## src/rtl/pico_master.sv

```systemverilog
// ---------------------------------------------------------------------------
// pico_master
//
// Bridges a valid/ready command/response pair onto a simple single-beat
// memory bus (valid/ready with byte strobes). At most one transaction is in
// flight at a time. A transaction moves through three states:
//   IDLE : cmd_ready high; a command is latched as soon as cmd_valid is seen
//   BUS  : mem_valid high with the latched address/data/strobes held steady
//          until the slave answers with mem_ready or the wait budget runs out
//   RESP : resp_valid high with the result held until resp_ready
//
// Peak throughput is one transaction every three cycles.
//
// Parameters
//   ADDR_W  : width of cmd_addr / mem_addr
//   TIMEOUT : BUS cycles tolerated without mem_ready before an error
//             response (0..255, 0 disables the timeout)
//
// Ports
//   clk, rst                 : clock, asynchronous active-high reset
//   cmd_valid / cmd_ready    : command handshake
//   cmd_we, cmd_wstrb,
//   cmd_addr, cmd_wdata      : command payload (strobes ignored for reads)
//   resp_valid / resp_ready  : response handshake
//   resp_rdata, resp_err     : read data (0 for writes/errors), timeout flag
//   mem_valid, mem_wstrb,
//   mem_addr, mem_wdata      : bus request toward the slave
//   mem_ready, mem_rdata     : slave completion and read data
// ---------------------------------------------------------------------------
module pico_master #(
  parameter int ADDR_W  = 8,
  parameter int TIMEOUT = 15
) (
  input  logic              clk,
  input  logic              rst,

  input  logic              cmd_valid,
  output logic              cmd_ready,
  input  logic              cmd_we,
  input  logic [3:0]        cmd_wstrb,
  input  logic [ADDR_W-1:0] cmd_addr,
  input  logic [31:0]       cmd_wdata,

  output logic              resp_valid,
  input  logic              resp_ready,
  output logic [31:0]       resp_rdata,
  output logic              resp_err,

  output logic              mem_valid,
  output logic [3:0]        mem_wstrb,
  output logic [ADDR_W-1:0] mem_addr,
  output logic [31:0]       mem_wdata,
  input  logic              mem_ready,
  input  logic [31:0]       mem_rdata
);

  typedef enum logic [1:0] {
    IDLE = 2'd0,
    BUS  = 2'd1,
    RESP = 2'd2
  } state_t;

  localparam logic [7:0] TIMEOUT_LIMIT = 8'(TIMEOUT);
  localparam bit         TIMEOUT_EN    = (TIMEOUT != 0);

  state_t     state;
  logic [7:0] wait_cnt;
  // Remembers the direction separately: a write with all strobes clear must
  // still answer with zero data, so mem_wstrb alone cannot tell reads apart.
  logic       is_write;

  // All outputs are registers updated together with the state, so each
  // handshake signal is a clean flop output with no decode logic behind it.
  // NOTE: sequential state is assigned with non-blocking (<=) only, so every
  // register in this block sees the pre-edge value of every other register.
  always_ff @(posedge clk or posedge rst) begin
    if (rst) begin
      state      <= IDLE;
      cmd_ready  <= 1'b1;
      mem_valid  <= 1'b0;
      mem_wstrb  <= 4'h0;
      mem_addr   <= '0;
      mem_wdata  <= 32'h0;
      resp_valid <= 1'b0;
      resp_rdata <= 32'h0;
      resp_err   <= 1'b0;
      wait_cnt   <= 8'h0;
      is_write   <= 1'b0;
    end else begin
      case (state)
        IDLE: begin
          if (cmd_valid) begin
            mem_addr  <= cmd_addr;
            mem_wdata <= cmd_wdata;
            // Reads never drive byte enables onto the bus.
            mem_wstrb <= cmd_we ? cmd_wstrb : 4'h0;
            is_write  <= cmd_we;
            wait_cnt  <= 8'h0;
            cmd_ready <= 1'b0;
            mem_valid <= 1'b1;
            state     <= BUS;
          end
        end

        BUS: begin
          // Completion is tested first so a mem_ready arriving in the very
          // cycle the timeout would fire still yields a good response.
          if (mem_ready) begin
            resp_rdata <= is_write ? 32'h0 : mem_rdata;
            resp_err   <= 1'b0;
            mem_valid  <= 1'b0;
            resp_valid <= 1'b1;
            state      <= RESP;
          end else if (TIMEOUT_EN && (wait_cnt == TIMEOUT_LIMIT)) begin
            resp_rdata <= 32'h0;
            resp_err   <= 1'b1;
            mem_valid  <= 1'b0;
            resp_valid <= 1'b1;
            state      <= RESP;
          end else begin
            // Free-running 8-bit count; wrapping only matters with the
            // timeout disabled, where the value is never compared.
            wait_cnt <= wait_cnt + 8'd1;
          end
        end

        RESP: begin
          if (resp_ready) begin
            resp_valid <= 1'b0;
            cmd_ready  <= 1'b1;
            state      <= IDLE;
          end
        end

        // NOTE: the unused encoding (2'd3) is steered back to a clean IDLE so
        // a corrupted state register cannot lock the bridge up.
        default: begin
          state      <= IDLE;
          cmd_ready  <= 1'b1;
          mem_valid  <= 1'b0;
          resp_valid <= 1'b0;
        end
      endcase
    end
  end

endmodule

```

## config.mk

```make
export PLATFORM = ihp-sg13g2
export DESIGN_NAME = pico_master
export DESIGN_NICKNAME = d
export VERILOG_FILES = /design/src/rtl/pico_master.sv
export SDC_FILE = /design/constraint.sdc
export NUM_CORES = 1
export LEC_CHECK = 0
export BUFFER_PORTS_ARGS = -buffer_cell sg13g2_buf_2
export CAP_MARGIN = 15
export CORE_MARGIN = 20
export CORE_UTILIZATION = 30
export CTS_BUF_LIST = sg13g2_buf_16
export CTS_CLUSTER_DIAMETER = 80
export DETAILED_ROUTE_END_ITERATION = 8
export MAX_ROUTING_LAYER = Metal4
export PLACE_DENSITY_LB_ADDON = 0.25
export RECOVER_POWER = 50
export SLEW_MARGIN = 25
export SYNTH_ARGS = -nofsm -noshare
export SYNTH_HDL_FRONTEND = slang
export SYNTH_SLANG_ARGS = --single-unit
```

## constraint.sdc

```tcl
create_clock -name clk -period 2.1 [get_ports clk]
set_input_delay 0.42 -clock clk [delete_from_list [all_inputs] [get_ports clk]]
set_output_delay 0.42 -clock clk [all_outputs]
set_load 0.1 [all_outputs]
```

After elaboration in Yosys (flattened, before gate mapping)
Cells that the tools add are included.
{"block": "totals", "reg_bits": 91, "input_bits": 82, "wordCells": 58}
{"block": "classes", "addsub": 1, "n_eq_ne": 8, "muxes": 25, "bitwise_logic": 3, "n_reduce_logical": 10}
{"op": "$mux W32", "count": 3}
{"op": "$mux W8", "count": 3}
{"op": "$pmux W8 S2", "count": 1}
{"op": "$reduce_and A3 Y1", "count": 4}
{"op": "$mux W1", "count": 9}
{"op": "$pmux W1 S3", "count": 3}
{"op": "$add A8 B1 Y8 const B", "count": 1}
{"op": "$eq A8 B4 Y1 const B", "count": 1}
{"op": "$mux W2", "count": 4}
{"op": "$ne A2 B2 Y1 const B", "count": 4}
{"op": "$pmux W2 S3", "count": 1}
{"op": "$mux W4", "count": 1}
{"op": "$reduce_and A2 Y1", "count": 2}
{"op": "$reduce_and A4 Y1", "count": 1}
{"op": "$reduce_bool A2 Y1", "count": 2}
{"op": "$ne A3 B3 Y1 const B", "count": 1}
{"op": "$not A1 Y1", "count": 3}
{"op": "$eq A2 B1 Y1 const B", "count": 1}
{"op": "$eq A2 B2 Y1 const B", "count": 1}
{"op": "$logic_not A2 Y1", "count": 1}

Depth between registers and ports, before layout
Gate-level depths: netlist (run 1).
{"block": "depth", "ltp_word": 4, "depth_mapped": 6}

Worst setup path after synthesis (run 1)
No wires, ideal clock.
{"block": "synth_path", "path_type": "input port to flip-flop", "start": "in cmd_valid", "end": "reg mem_wstrb[0]", "t_arrival_ns": 1.086, "t_required_ns": 1.970, "path_slack_ns": 0.885, "cell_stages": 6, "n_path_buf": 2, "path_cell_list": "nor2b_1 -> and2_1 -> buf_1 -> buf_1 -> nand3_1 -> o21ai_1"}
{"block": "synth_via", "elab_chain_cells": 1}
{"element": "from (decl)", "line": "37", "rtl": "input logic cmd_valid,"}
{"element": "$reduce_and A2 Y1 (no line)"}
{"element": "to (signal assigned)", "line": "96", "rtl": "mem_wstrb <= cmd_we ? cmd_wstrb : 4'h0;"}
{"element": "to (decl)", "line": "50", "rtl": "output logic [3:0] mem_wstrb,"}
No other way between the ends.
A chain may end at the register's enable or synchronous reset.

Worst setup path after layout (run 1)
{"block": "layout_path", "start": "reg wait_cnt[4]", "end": "reg resp_rdata[25]"}
{"block": "layout_via", "elab_chain_cells": 3}
{"element": "from (decl)", "line": "67", "rtl": "logic [7:0] wait_cnt;"}
{"element": "from (signal assigned)", "line": "123", "rtl": "wait_cnt <= wait_cnt + 8'd1;"}
{"element": "$eq A8 B4 Y1", "line": "114", "rtl": "end else if (TIMEOUT_EN && (wait_cnt == TIMEOUT_LIMIT)) begin"}
{"element": "$reduce_bool A2 Y1 (no line)"}
{"element": "$reduce_and A2 Y1 (no line)"}
{"element": "to (signal assigned)", "line": "109", "rtl": "resp_rdata <= is_write ? 32'h0 : mem_rdata;"}
{"element": "to (decl)", "line": "46", "rtl": "output logic [31:0] resp_rdata,"}
No other way between the ends.

==> results.sh, run 1 <==
export IMPL_p_clk_share_pct=18.2
export IMPL_period_share_pct=74.00
export IMPL_routabilityCongestion=0.6194
export IMPL_tapCellCount=0
export IMPL_cts_sinks=91
export IMPL_final_common_cell="buf_2"
export IMPL_drv_fanout=1
export IMPL_nNetsFinal=573
export IMPL_p_sw_share_pct=40.91
export IMPL_ant_nets=0
export IMPL_die_w_um=192.5
export IMPL_n_fill_cell=1383
export IMPL_clkTransAtPathRegs_ns=0.02
export IMPL_crit_family="buffers and inverters"
export IMPL_setup_tns_final_ns=0
export IMPL_start_util_pct=31.12
export IMPL_place_port_buffers=161
export IMPL_clk_path_buf_depth=2
export IMPL_drtPass1Iterations=3
export IMPL_drc=0
export IMPL_num_io_pins=162
export IMPL_hold_buffers=0
export IMPL_grt_max_degree=17
export IMPL_clockRootBuffer="buf_16"
export IMPL_cp_startpoint="wait_cnt[4]"
export IMPL_status="finished, violations left"
export IMPL_grt_setup_unrepaired="false"
export IMPL_synth_area_mm2=0.006980
export IMPL_rows=39
export IMPL_startpoint_type="flop"
export IMPL_vdd_drop_max_mv=9.571
export IMPL_tightest_slew_ns=0.4352
export IMPL_grt_overflow=0
export IMPL_htreeDepth=4
export IMPL_worst_path_most_repeated_cell="buf_1"
export IMPL_min_period_ns=1.554
export IMPL_grt_antenna_before_repair=0
export IMPL_synth_seq_cells=91
export IMPL_p_int_mw=5.515
export IMPL_synth_cell_types=28
export IMPL_timing_fmax_mhz=643.5
export IMPL_max_cap_viol_count=0
export IMPL_ys_seq_area_share_pct=63.87
export IMPL_cts_buffers=17
export IMPL_min_delay_start="resp_err"
export IMPL_synthCells=289
export IMPL_crit_buf_inv=2
export IMPL_routed_wl_mm=15.14
export IMPL_cts_repair_resized=0
export IMPL_area_delta_synth_final_pct=32.67
export IMPL_setup_viol=0
export IMPL_vias_per_cell=5.409
export IMPL_n_antenna_cell=0
export IMPL_fin_ws_ns=0.5459
export IMPL_cp_cell_sequence="nor4_1, nand2_2, a21oi_2, buf_1, buf_1, mux2_1"
export IMPL_path_max_fanout=8
export IMPL_max_slew_margin_pct=82.64
export IMPL_die_h_um=192.5
export IMPL_cpPeakStageDelay_ns=0.30
export IMPL_pre_cts_ws_ns=0.5595
export IMPL_placeableCoreArea_mm2=0.02243
export IMPL_via_count=2672
export IMPL_r2r_start="wait_cnt[4]"
export IMPL_fin_skew_ns=0.004217
export IMPL_regArea_mm2=0.004458
export IMPL_pwr_share_comb_pct=42.2
export IMPL_grt_pass1_wl_mm=22.74
export IMPL_syn_avg_cell_area_um2=24.15
export IMPL_multiInputGateArea_mm2=0.002273
export IMPL_pwr_share_seq_pct=39.6
export IMPL_clkLatencyLatePin_ns=0.21
export IMPL_cts_tree="built"
export IMPL_crit_type="flop to flop"
export IMPL_final_cell_mix="buf_2 (123), dfrbpq_1 (91), mux2_1 (74)"
export IMPL_cp_num_cells=6
export IMPL_die_area_mm2=0.03707
export IMPL_violations="max-fanout violations"
export IMPL_hold_path_class="flop to flop"
export IMPL_hold_viol=0
export IMPL_dpl_hpwl_mm=12.36
export IMPL_p_per_area_mw_per_mm2=1008
export IMPL_postCtsSetupBuffers=0
export IMPL_drive_gt1_share_pct=29.15
export IMPL_hold_depth=2
export IMPL_p_switching_mw=3.819
export IMPL_worstSetupEndpointType="flop"
export IMPL_synth_nets=371
export IMPL_grt_total_usage_pct=7.707
export IMPL_wl_per_cell_um=30.64
export IMPL_rr_worst_depth=6
export IMPL_drt_iter0_markers=72
export IMPL_crit_slowest_cell="nor4_1"
export IMPL_grt_pass1_vias=3073
export IMPL_cp_required_ns=2.19
export IMPL_critPathArrivalTime_ns=1.64
export IMPL_yosysWarnings=1
export IMPL_p_leak_nw=881.9
export IMPL_drv_slew=0
## stage by stage
stage / area [um2] / total power [mW] / std cells / utilization, % / hold WS (ns)
after CTS: 9360 / 9.534 / 494 / 41.73 / 0.2959
after floorplan: 6982 / 6.944 / 289 / - / 0.2943
final: 9261 / 9.334 / 494 / 41.28 / 0.2880
after detailed placement: 8562 / 7.802 / 472 / 38.17 / 0.2776
after global placement: 8562 / 7.787 / 472 / 38.17 / 0.2815
after global routing: 9261 / 9.690 / 494 / 41.28 / 0.3209
## worst paths after layout
| path | to | slack, ns |
|---|---|---|
| max in group asynchronous | resp_rdata[18] | 0.98 |
| min in group asynchronous | mem_wdata[17] | 0.58 |
| min | resp_err | 0.29 |
| max | resp_rdata[25] | 0.55 |
| min reg2reg | resp_err | 0.29 |
| max reg2reg | resp_rdata[25] | 0.55 |
## area by class of cell
cell class | instances | share of cell area, %
Sequential cell | 91 | 48.14
Multi-Input combinational cell | 169 | 24.55
Timing Repair Buffer | 195 | 17.69
Clock buffer | 17 | 8.327
Inverter | 17 | 0.9992
Clock inverter | 5 | 0.2939
## flip-flops by register name, summed over array words and instances, names as in the netlist
register / flops
cmd_ready: 1
state: 2
resp_rdata: 32
mem_addr: 8
mem_wdata: 32
resp_err: 1
wait_cnt: 8
mem_wstrb: 4
resp_valid: 1
is_write: 1
mem_valid: 1
## kinds of logic (layout without fill, tap and decap cells)
logic type / after synthesis / in the layout / synth area share, %
flops: 91 / 91 / 63.87
xor+xnor: 2 / 2 / 0.4159
buf+inv: 29 / 234 / 3.275
simple gates: 74 / 74 / 10.19
compound gates: 17 / 17 / 2.442
mux: 76 / 76 / 19.81
## metal layers
| layer | wire length, um | global-route usage, % |
|---|---|---|
| Metal5 | 0 | - |
| Metal3 | 6177 | 8.014 |
| Metal4 | 0 | 0 |
| Metal2 | 8960 | 15.02 |
## cells in the mapped netlist
cell       n  area (um2)
a21oi_1    3       27.22
a21oi_2    1       14.52
a221oi_1   1       14.52
a22oi_1    3       32.55
and2_1    36       326.6
and3_1     1       12.70
and4_1     1       14.52
buf_1      9       65.32
buf_8      3       70.76
dfrbpq_1  91        4458
inv_1     17       92.53
mux2_1    74        1343
mux2_2     2       39.92
nand2_1    3       21.77
nand2_2    1       10.89
nand2b_2   1       14.52
nand3_1    9       81.65
nand3b_1   3       38.10
nand4_1    6       65.32
nor2_1     7       50.80
nor2_2     1       10.89
nor2b_1    2       18.14
nor4_1     1       10.89
nor4_2     1       21.77
o21ai_1    9       81.65
or3_1      1       12.70
xnor2_1    1       14.52
xor2_1     1       14.52
## worst reg2reg max path, stage delays in order (launching register included)
cell and delay (ns):
dfrbpq_1 0.21, nor4_1 0.30, nand2_2 0.11, a21oi_2 0.13
buf_1 0.21, buf_1 0.26, mux2_1 0.21
## power by group through the flow
stage	Combinational (mW)	Clock [mW]	Sequential, mW
2_1_floorplan	0.876	0	6.07
3_3_place_gp	4.07	0	3.72
3_5_place_dp	4.07	0	3.73
4_1_cts	4.08	1.73	3.72
5_1_grt	4.12	1.80	3.77
6_report	3.94	1.70	3.69
(Power assumes the default switching activity.)
==> inputs of run 2 (changes only) <==
--- a/config.mk
+++ b/config.mk
@@ -5,6 +5,7 @@
 export SDC_FILE = /design/constraint.sdc
 export NUM_CORES = 1
 export LEC_CHECK = 0
+export ABC_AREA = 1
 export BUFFER_PORTS_ARGS = -buffer_cell sg13g2_buf_2
 export CAP_MARGIN = 15
 export CORE_MARGIN = 20
==> constraint.sdc (replaced) <==
create_clock -name clk -period 1.6 [get_ports clk]
set_input_delay 0.32 -clock clk [delete_from_list [all_inputs] [get_ports clk]]
set_output_delay 0.32 -clock clk [all_outputs]
set_load 0.1 [all_outputs]
==> run 2 against run 1 <==
The run still ends with max-fanout violations unresolved. Clock power up 31%. Largest power group unchanged. First-iteration DRC count grew 120%. Non-clock buffer count rose by 11. Combinational power is 38% higher.
==> results.sh, run 2 <==
export IMPL_status="finished, violations left"
export IMPL_violations="max-fanout violations"
export IMPL_pwr_share_seq_pct=38.9
export IMPL_clockRootBuffer="buf_16"
export IMPL_n_fill_cell=1395
export IMPL_synth_seq_cells=91
export IMPL_crit_type="flop to flop"
export IMPL_p_switching_mw=5.369
export IMPL_place_area_mm2=0.008566
export IMPL_placeableCoreArea_mm2=0.02236
export IMPL_drv_slew=0
export IMPL_yosys_top_cells_count="dfrbpq_1 (91), inv_1 (54), mux2_1 (40), o21ai_1 (40), nand4_1 (33)"
export IMPL_largestRegisters="mem_wdata x32, resp_rdata x32"
export IMPL_num_io_pins=162
export IMPL_grt_pass1_wl_mm=23.44
export IMPL_synth_area_top_cells="dfrbpq_1 (64%), mux2_1 (10%), o21ai_1 (5.2%), nand4_1 (5.2%), inv_1 (4.2%)"
export IMPL_hold_buffers=0
export IMPL_n_antenna_cell=0
export IMPL_p_int_mw=7.177
export IMPL_postCtsSetupBuffers=0
export IMPL_fin_area_mm2=0.009270
export IMPL_syn_avg_cell_area_um2=20.52
export IMPL_cts_tree="built"
export IMPL_p_sw_share_pct=42.79
export IMPL_area_delta_synth_final_pct=33.29
export IMPL_htreeDepth=4
export IMPL_vias_per_cell=5.549
export IMPL_grt_pass1_vias=3309
export IMPL_clkTransAtPathRegs_ns=0.02
export IMPL_p_per_area_mw_per_mm2=1354
export IMPL_grt_overflow=0
export IMPL_start_util_pct=31.10
export IMPL_ant_nets=0
export IMPL_multiInputGateArea_mm2=0.001974
export IMPL_synth_ff_type="dfrbpq_1"
export IMPL_cts_sinks=91
export IMPL_yosysTopAreaCellShare_pct=64.10
export IMPL_grt_max_degree=17
export IMPL_place_port_buffers=161
export IMPL_rows=39
export IMPL_routabilityCongestion=0.6626
export IMPL_period_share_pct=84.95
export IMPL_cpPeakStageDelay_ns=0.21
export IMPL_yosysWarnings=1
export IMPL_synth_top_area_cell="dfrbpq_1"
export IMPL_cp_cell_sequence="inv_1, nor2_1, inv_1, a21oi_2, buf_1, buf_1, o21ai_1"
export IMPL_fin_total_pwr_mw=12.55
export IMPL_worstSetupEndpointType="flop"
export IMPL_pwr_share_comb_pct=43.4
export IMPL_min_period_ns=1.359
export IMPL_dp_cells=524
export IMPL_drive_gt1_share_pct=26.37
export IMPL_critPathArrivalTime_ns=1.45
export IMPL_regArea_mm2=0.004458
export IMPL_ys_seq_area_share_pct=64.10
export IMPL_die_h_um=192.3
export IMPL_crit_slowest_cell="dfrbpq_1"
export IMPL_final_cell_mix="buf_2 (118), dfrbpq_1 (91), buf_1 (85)"
export IMPL_synthCells=339
export IMPL_routed_wl_mm=16.01
export IMPL_final_common_cell="buf_2"
export IMPL_setup_tns_final_ns=0
export IMPL_synth_cell_types=19
export IMPL_hold_path_class="input port to flop"
export IMPL_wl_per_cell_um=29.31
export IMPL_startpoint_type="flop"
export IMPL_max_cap_viol_count=0
export IMPL_grt_setup_unrepaired="false"
export IMPL_hold_viol=0
export IMPL_die_area_mm2=0.03696
export IMPL_fin_cells=546
export IMPL_via_count=3030
export IMPL_clk_path_buf_depth=2
export IMPL_path_max_fanout=8
export IMPL_fin_skew_ns=0.007545
export IMPL_synth_most_common_cell="dfrbpq_1"
export IMPL_timing_fmax_mhz=735.7
export IMPL_cts_buffers=17
export IMPL_tightest_slew_ns=0.4435
export IMPL_cp_required_ns=1.69
export IMPL_setup_viol=0
export IMPL_drtPass1Iterations=4
export IMPL_grt_total_usage_pct=7.973
export IMPL_nNetsFinal=625
export IMPL_cts_repair_resized=0
export IMPL_drc=0
export IMPL_synth_area_mm2=0.006955
export IMPL_drt_iter0_markers=159
export IMPL_dpl_hpwl_mm=13.01
export IMPL_synth_nets=421
export IMPL_drv_fanout=1
export IMPL_clkLatencyLatePin_ns=0.21
export IMPL_vdd_drop_max_mv=11.21
export IMPL_max_slew_margin_pct=82.31
export IMPL_hold_ws_ns=0.2814
export IMPL_grt_antenna_before_repair=0
export IMPL_tapCellCount=0
export IMPL_die_w_um=192.3
export IMPL_p_leak_nw=873.0
export IMPL_p_clk_share_pct=17.7
run 2: cell types whose count changed in the layout (fill, tap and decap cells not counted), moves of 3 or more:
cell and change:
a21oi_1 +3, and2_1 -36, inv_1 +38, buf_1 +13, buf_2 -5, o21ai_1 +31
nand4_1 +27, mux2_1 -34, nand2_1 +20
run 2: final cells by class:
class / instances / area share [%]
clock buffer: 17 / 8.319
clock inverter: 5 / 0.2936
inverter: 55 / 3.230
multi-input combinational: 172 / 21.30
sequential: 91 / 48.09
timing repair buffer: 206 / 18.77
run 2: critical path, delay by kind of cell, from the launching register on:
| family | cells | cell delay [ns] |
|---|---|---|
| AO/OA/AOI/OAI | 2 | 0.20 |
| buffers and inverters | 4 | 0.62 |
| flip-flops | 1 | 0.21 |
| AND/OR/NAND/NOR | 1 | 0.20 |
run 2: routing by layer:
metal / GRT usage (%) / share of wire [%] / wire length (um)
Metal4: 0 / 1.2 / 194
Metal5: - / 0 / 0
Metal3: 8.439 / 41 / 6557
Metal2: 15.34 / 58 / 9253
run 2: worst paths after layout:
path                                   start        endpoint  slack (ns)  depth (start not counted)
worst min register to register  mem_wstrb[3]    mem_wstrb[3]        0.29                          2
worst max register to register      state[0]  resp_rdata[18]        0.24                          7
worst min-delay path            cmd_wstrb[3]    mem_wstrb[3]        0.28                          3
max in group asynchronous                rst        resp_err        0.50                          5
min in group asynchronous                rst     wait_cnt[3]        0.49                          2
worst max-delay path                state[0]  resp_rdata[18]        0.24                          7
run 2: cells by family (layout without fill, tap and decap cells):
| family | after synthesis | after routing | synth area share (%) |
|---|---|---|---|
| flip-flops | 91 | 91 | 64.10 |
| AO/OA/AOI/OAI | 49 | 49 | 6.574 |
| multiplexers | 40 | 40 | 10.44 |
| buffers and inverters | 76 | 283 | 7.514 |
| AND/OR/NAND/NOR | 83 | 83 | 11.37 |
run 2: power groups by stage:
stage          clock network, mW  logic, mW  registers (mW)
2_1_floorplan                  0       1.16            8.15
3_3_place_gp                   0       5.60            4.90
3_5_place_dp                   0       5.63            4.92
4_1_cts                     2.26       5.63            4.91
5_1_grt                     2.34       5.70            4.96
6_report                    2.22       5.45            4.88
run 2: metrics by stage:
step           setup WS [ns]  util, %
2_1_floorplan         0.2779        -
3_3_place_gp          0.3563    38.27
3_5_place_dp          0.2510    38.31
4_1_cts               0.2310    41.88
5_1_grt               0.1103    41.46
6_report              0.2408    41.46
==> inputs of run 3 (changes only) <==
==> constraint.sdc (replaced) <==
create_clock -name clk -period 1.25 [get_ports clk]
set_input_delay 0.25 -clock clk [delete_from_list [all_inputs] [get_ports clk]]
set_output_delay 0.25 -clock clk [all_outputs]
set_load 0.1 [all_outputs]
==> run 3 against run 2 <==
Count of clock-buffer cells in the layout did not move. Critical endpoint is now mem_wdata[2]. Sequential share of layout area fell by 0.60 points. Global-route usage rose by 0.13 points. Largest cell class unchanged. Clock skew barely moved. The run still ends with max-fanout violations unresolved.
==> results.sh, run 3 (synthesis gave the netlist of run 2 again) <==
export IMPL_status="finished, violations left"
export IMPL_violations="max-fanout violations"
export IMPL_largestRegisters="mem_wdata x32, resp_rdata x32"
export IMPL_max_slew_margin_pct=81.97
export IMPL_drv_slew=0
export IMPL_grt_overflow=0
export IMPL_clkLatencyLatePin_ns=0.21
export IMPL_drt_metal2_wl_mm=9.387
export IMPL_setup_viol=0
export IMPL_cts_tree="built"
export IMPL_final_common_cell="buf_2"
export IMPL_via_count=2970
export IMPL_fin_skew_ns=0.007610
export IMPL_worst_path_most_repeated_cell="buf_1"
export IMPL_cp_required_ns=1.34
export IMPL_tightest_slew_ns=0.4520
export IMPL_tapCellCount=0
export IMPL_pre_cts_ws_ns=0.03977
export IMPL_rows=39
export IMPL_vdd_drop_max_mv=14.45
export IMPL_startpoint_type="flop"
export IMPL_utilization_pct=41.98
export IMPL_crit_slowest_cell="buf_1"
export IMPL_crit_buf_inv=2
export IMPL_place_area_mm2=0.008671
export IMPL_grt_total_usage_pct=8.106
export IMPL_critPathArrivalTime_ns=1.19
export IMPL_dpl_hpwl_mm=13.06
export IMPL_die_w_um=192.3
export IMPL_vias_per_cell=5.371
export IMPL_wl_metal3_mm=6.699
export IMPL_p_per_area_mw_per_mm2=1726
export IMPL_crit_family="buffers and inverters"
export IMPL_worstSetupEndpointType="flop"
export IMPL_timing_fmax_mhz=913.0
export IMPL_place_port_buffers=161
export IMPL_hold_viol=0
export IMPL_routabilityCongestion=0.6719
export IMPL_cpPeakStageDelay_ns=0.26
export IMPL_drc=0
export IMPL_placeableCoreArea_mm2=0.02236
export IMPL_fin_ws_ns=0.1548
export IMPL_clockRootBuffer="buf_16"
export IMPL_clk_path_buf_depth=2
export IMPL_wl_metal4_um=30
export IMPL_period_share_pct=87.62
export IMPL_drtPass1Iterations=4
export IMPL_grt_setup_unrepaired="false"
export IMPL_grt_pass1_vias=3357
export IMPL_min_period_ns=1.095
export IMPL_grt_pass1_wl_mm=23.88
export IMPL_cp_cell_sequence="nor2_1, nand2_1, buf_1, buf_1, mux2_1"
export IMPL_grt_antenna_before_repair=0
export IMPL_path_max_fanout=8
export IMPL_num_io_pins=162
export IMPL_die_h_um=192.3
export IMPL_nNetsFinal=632
export IMPL_grt_max_degree=17
export IMPL_routed_wl_mm=16.12
export IMPL_start_util_pct=31.10
export IMPL_cts_sinks=91
export IMPL_wl_per_cell_um=29.14
export IMPL_drv_fanout=1
export IMPL_p_leak_nw=864.9
export IMPL_area_delta_synth_final_pct=34.99
export IMPL_cts_buffers=17
export IMPL_drive_gt1_share_pct=28.93
export IMPL_ant_nets=0
export IMPL_postCtsSetupBuffers=0
export IMPL_hold_path_class="input port to flop"
export IMPL_crit_type="flop to flop"
export IMPL_fin_area_mm2=0.009388
export IMPL_htreeDepth=4
export IMPL_drt_iter0_markers=152
export IMPL_clkTransAtPathRegs_ns=0.03
export IMPL_max_cap_viol_count=0
export IMPL_die_area_mm2=0.03696
export IMPL_final_cell_mix="buf_2 (131), dfrbpq_1 (91), buf_1 (77)"
export IMPL_n_antenna_cell=0
export IMPL_setup_tns_final_ns=0
run 3: cell count changes in the layout (fill, tap and decap cells not counted):
cell | before | now
inv_2 | 0 | 1
buf_8 | 1 | 4
buf_2 | 118 | 131
buf_4 | 2 | 1
buf_1 | 85 | 77
inv_1 | 60 | 59
run 3: timing repair:
| item | 4_1_cts | 5_1_grt |
|---|---|---|
| setup endpoints to repair | 0 | 8 |
| hold buffers | 0 | 0 |
| hold endpoints to repair | 0 | 0 |
| resized for setup | 0 | 3 |
run 3: path summary, 6_finish.rpt:
kind / from / to / slack (ns) / depth (start not counted)
worst min-delay path: cmd_wstrb[3] / mem_wstrb[3] / 0.22 / 3
worst max register to register: state[0] / mem_wdata[2] / 0.15 / 5
worst min register to register: wait_cnt[7] / wait_cnt[7] / 0.28 / 2
min in group asynchronous: rst / cmd_ready / 0.52 / 3
worst max-delay path: state[0] / mem_wdata[2] / 0.15 / 5
max in group asynchronous: rst / resp_rdata[3] / 0.35 / 4
run 3: per-stage QoR:
step                std cells  total power [mW]  hold slack [ns]
finish                    553             16.20           0.2155
global route              553             16.81           0.1779
CTS                       553             16.48           0.1980
detailed placement        531             13.56           0.2815
global placement          531             13.51           0.2783
floorplan                 339             11.91           0.2648
run 3: worst register-to-register path, delay by kind of cell, from the launching register on:
kind	cells	stage delay, ns
buf+inv	2	0.44
simple gates	2	0.12
mux	1	0.22
flops	1	0.21
run 3: final cells by class:
class / count / area [um2]
Timing Repair Buffer: 213 / 1856
Fill cell: 1406 / 12970
Clock buffer: 17 / 771.1
Sequential cell: 91 / 4458
Clock inverter: 5 / 27.22
Multi-Input combinational cell: 172 / 1974
Inverter: 55 / 301.2
run 3: where the power goes:
| group | switching, mW | internal [mW] |
|---|---|---|
| Combinational | 5.58 | 1.51 |
| Clock | 0.892 | 1.97 |
| Sequential | 0.429 | 5.81 |
| Total | 6.91 | 9.29 |
run 3: routing by layer:
metal	vias to the layer above	share of wire [%]	global-route usage, %
Metal2	1320	58	15.25
Metal4	0	0.19	0
Metal3	6	42	8.853
Metal1	1644	-	-
Metal5	-	0	-
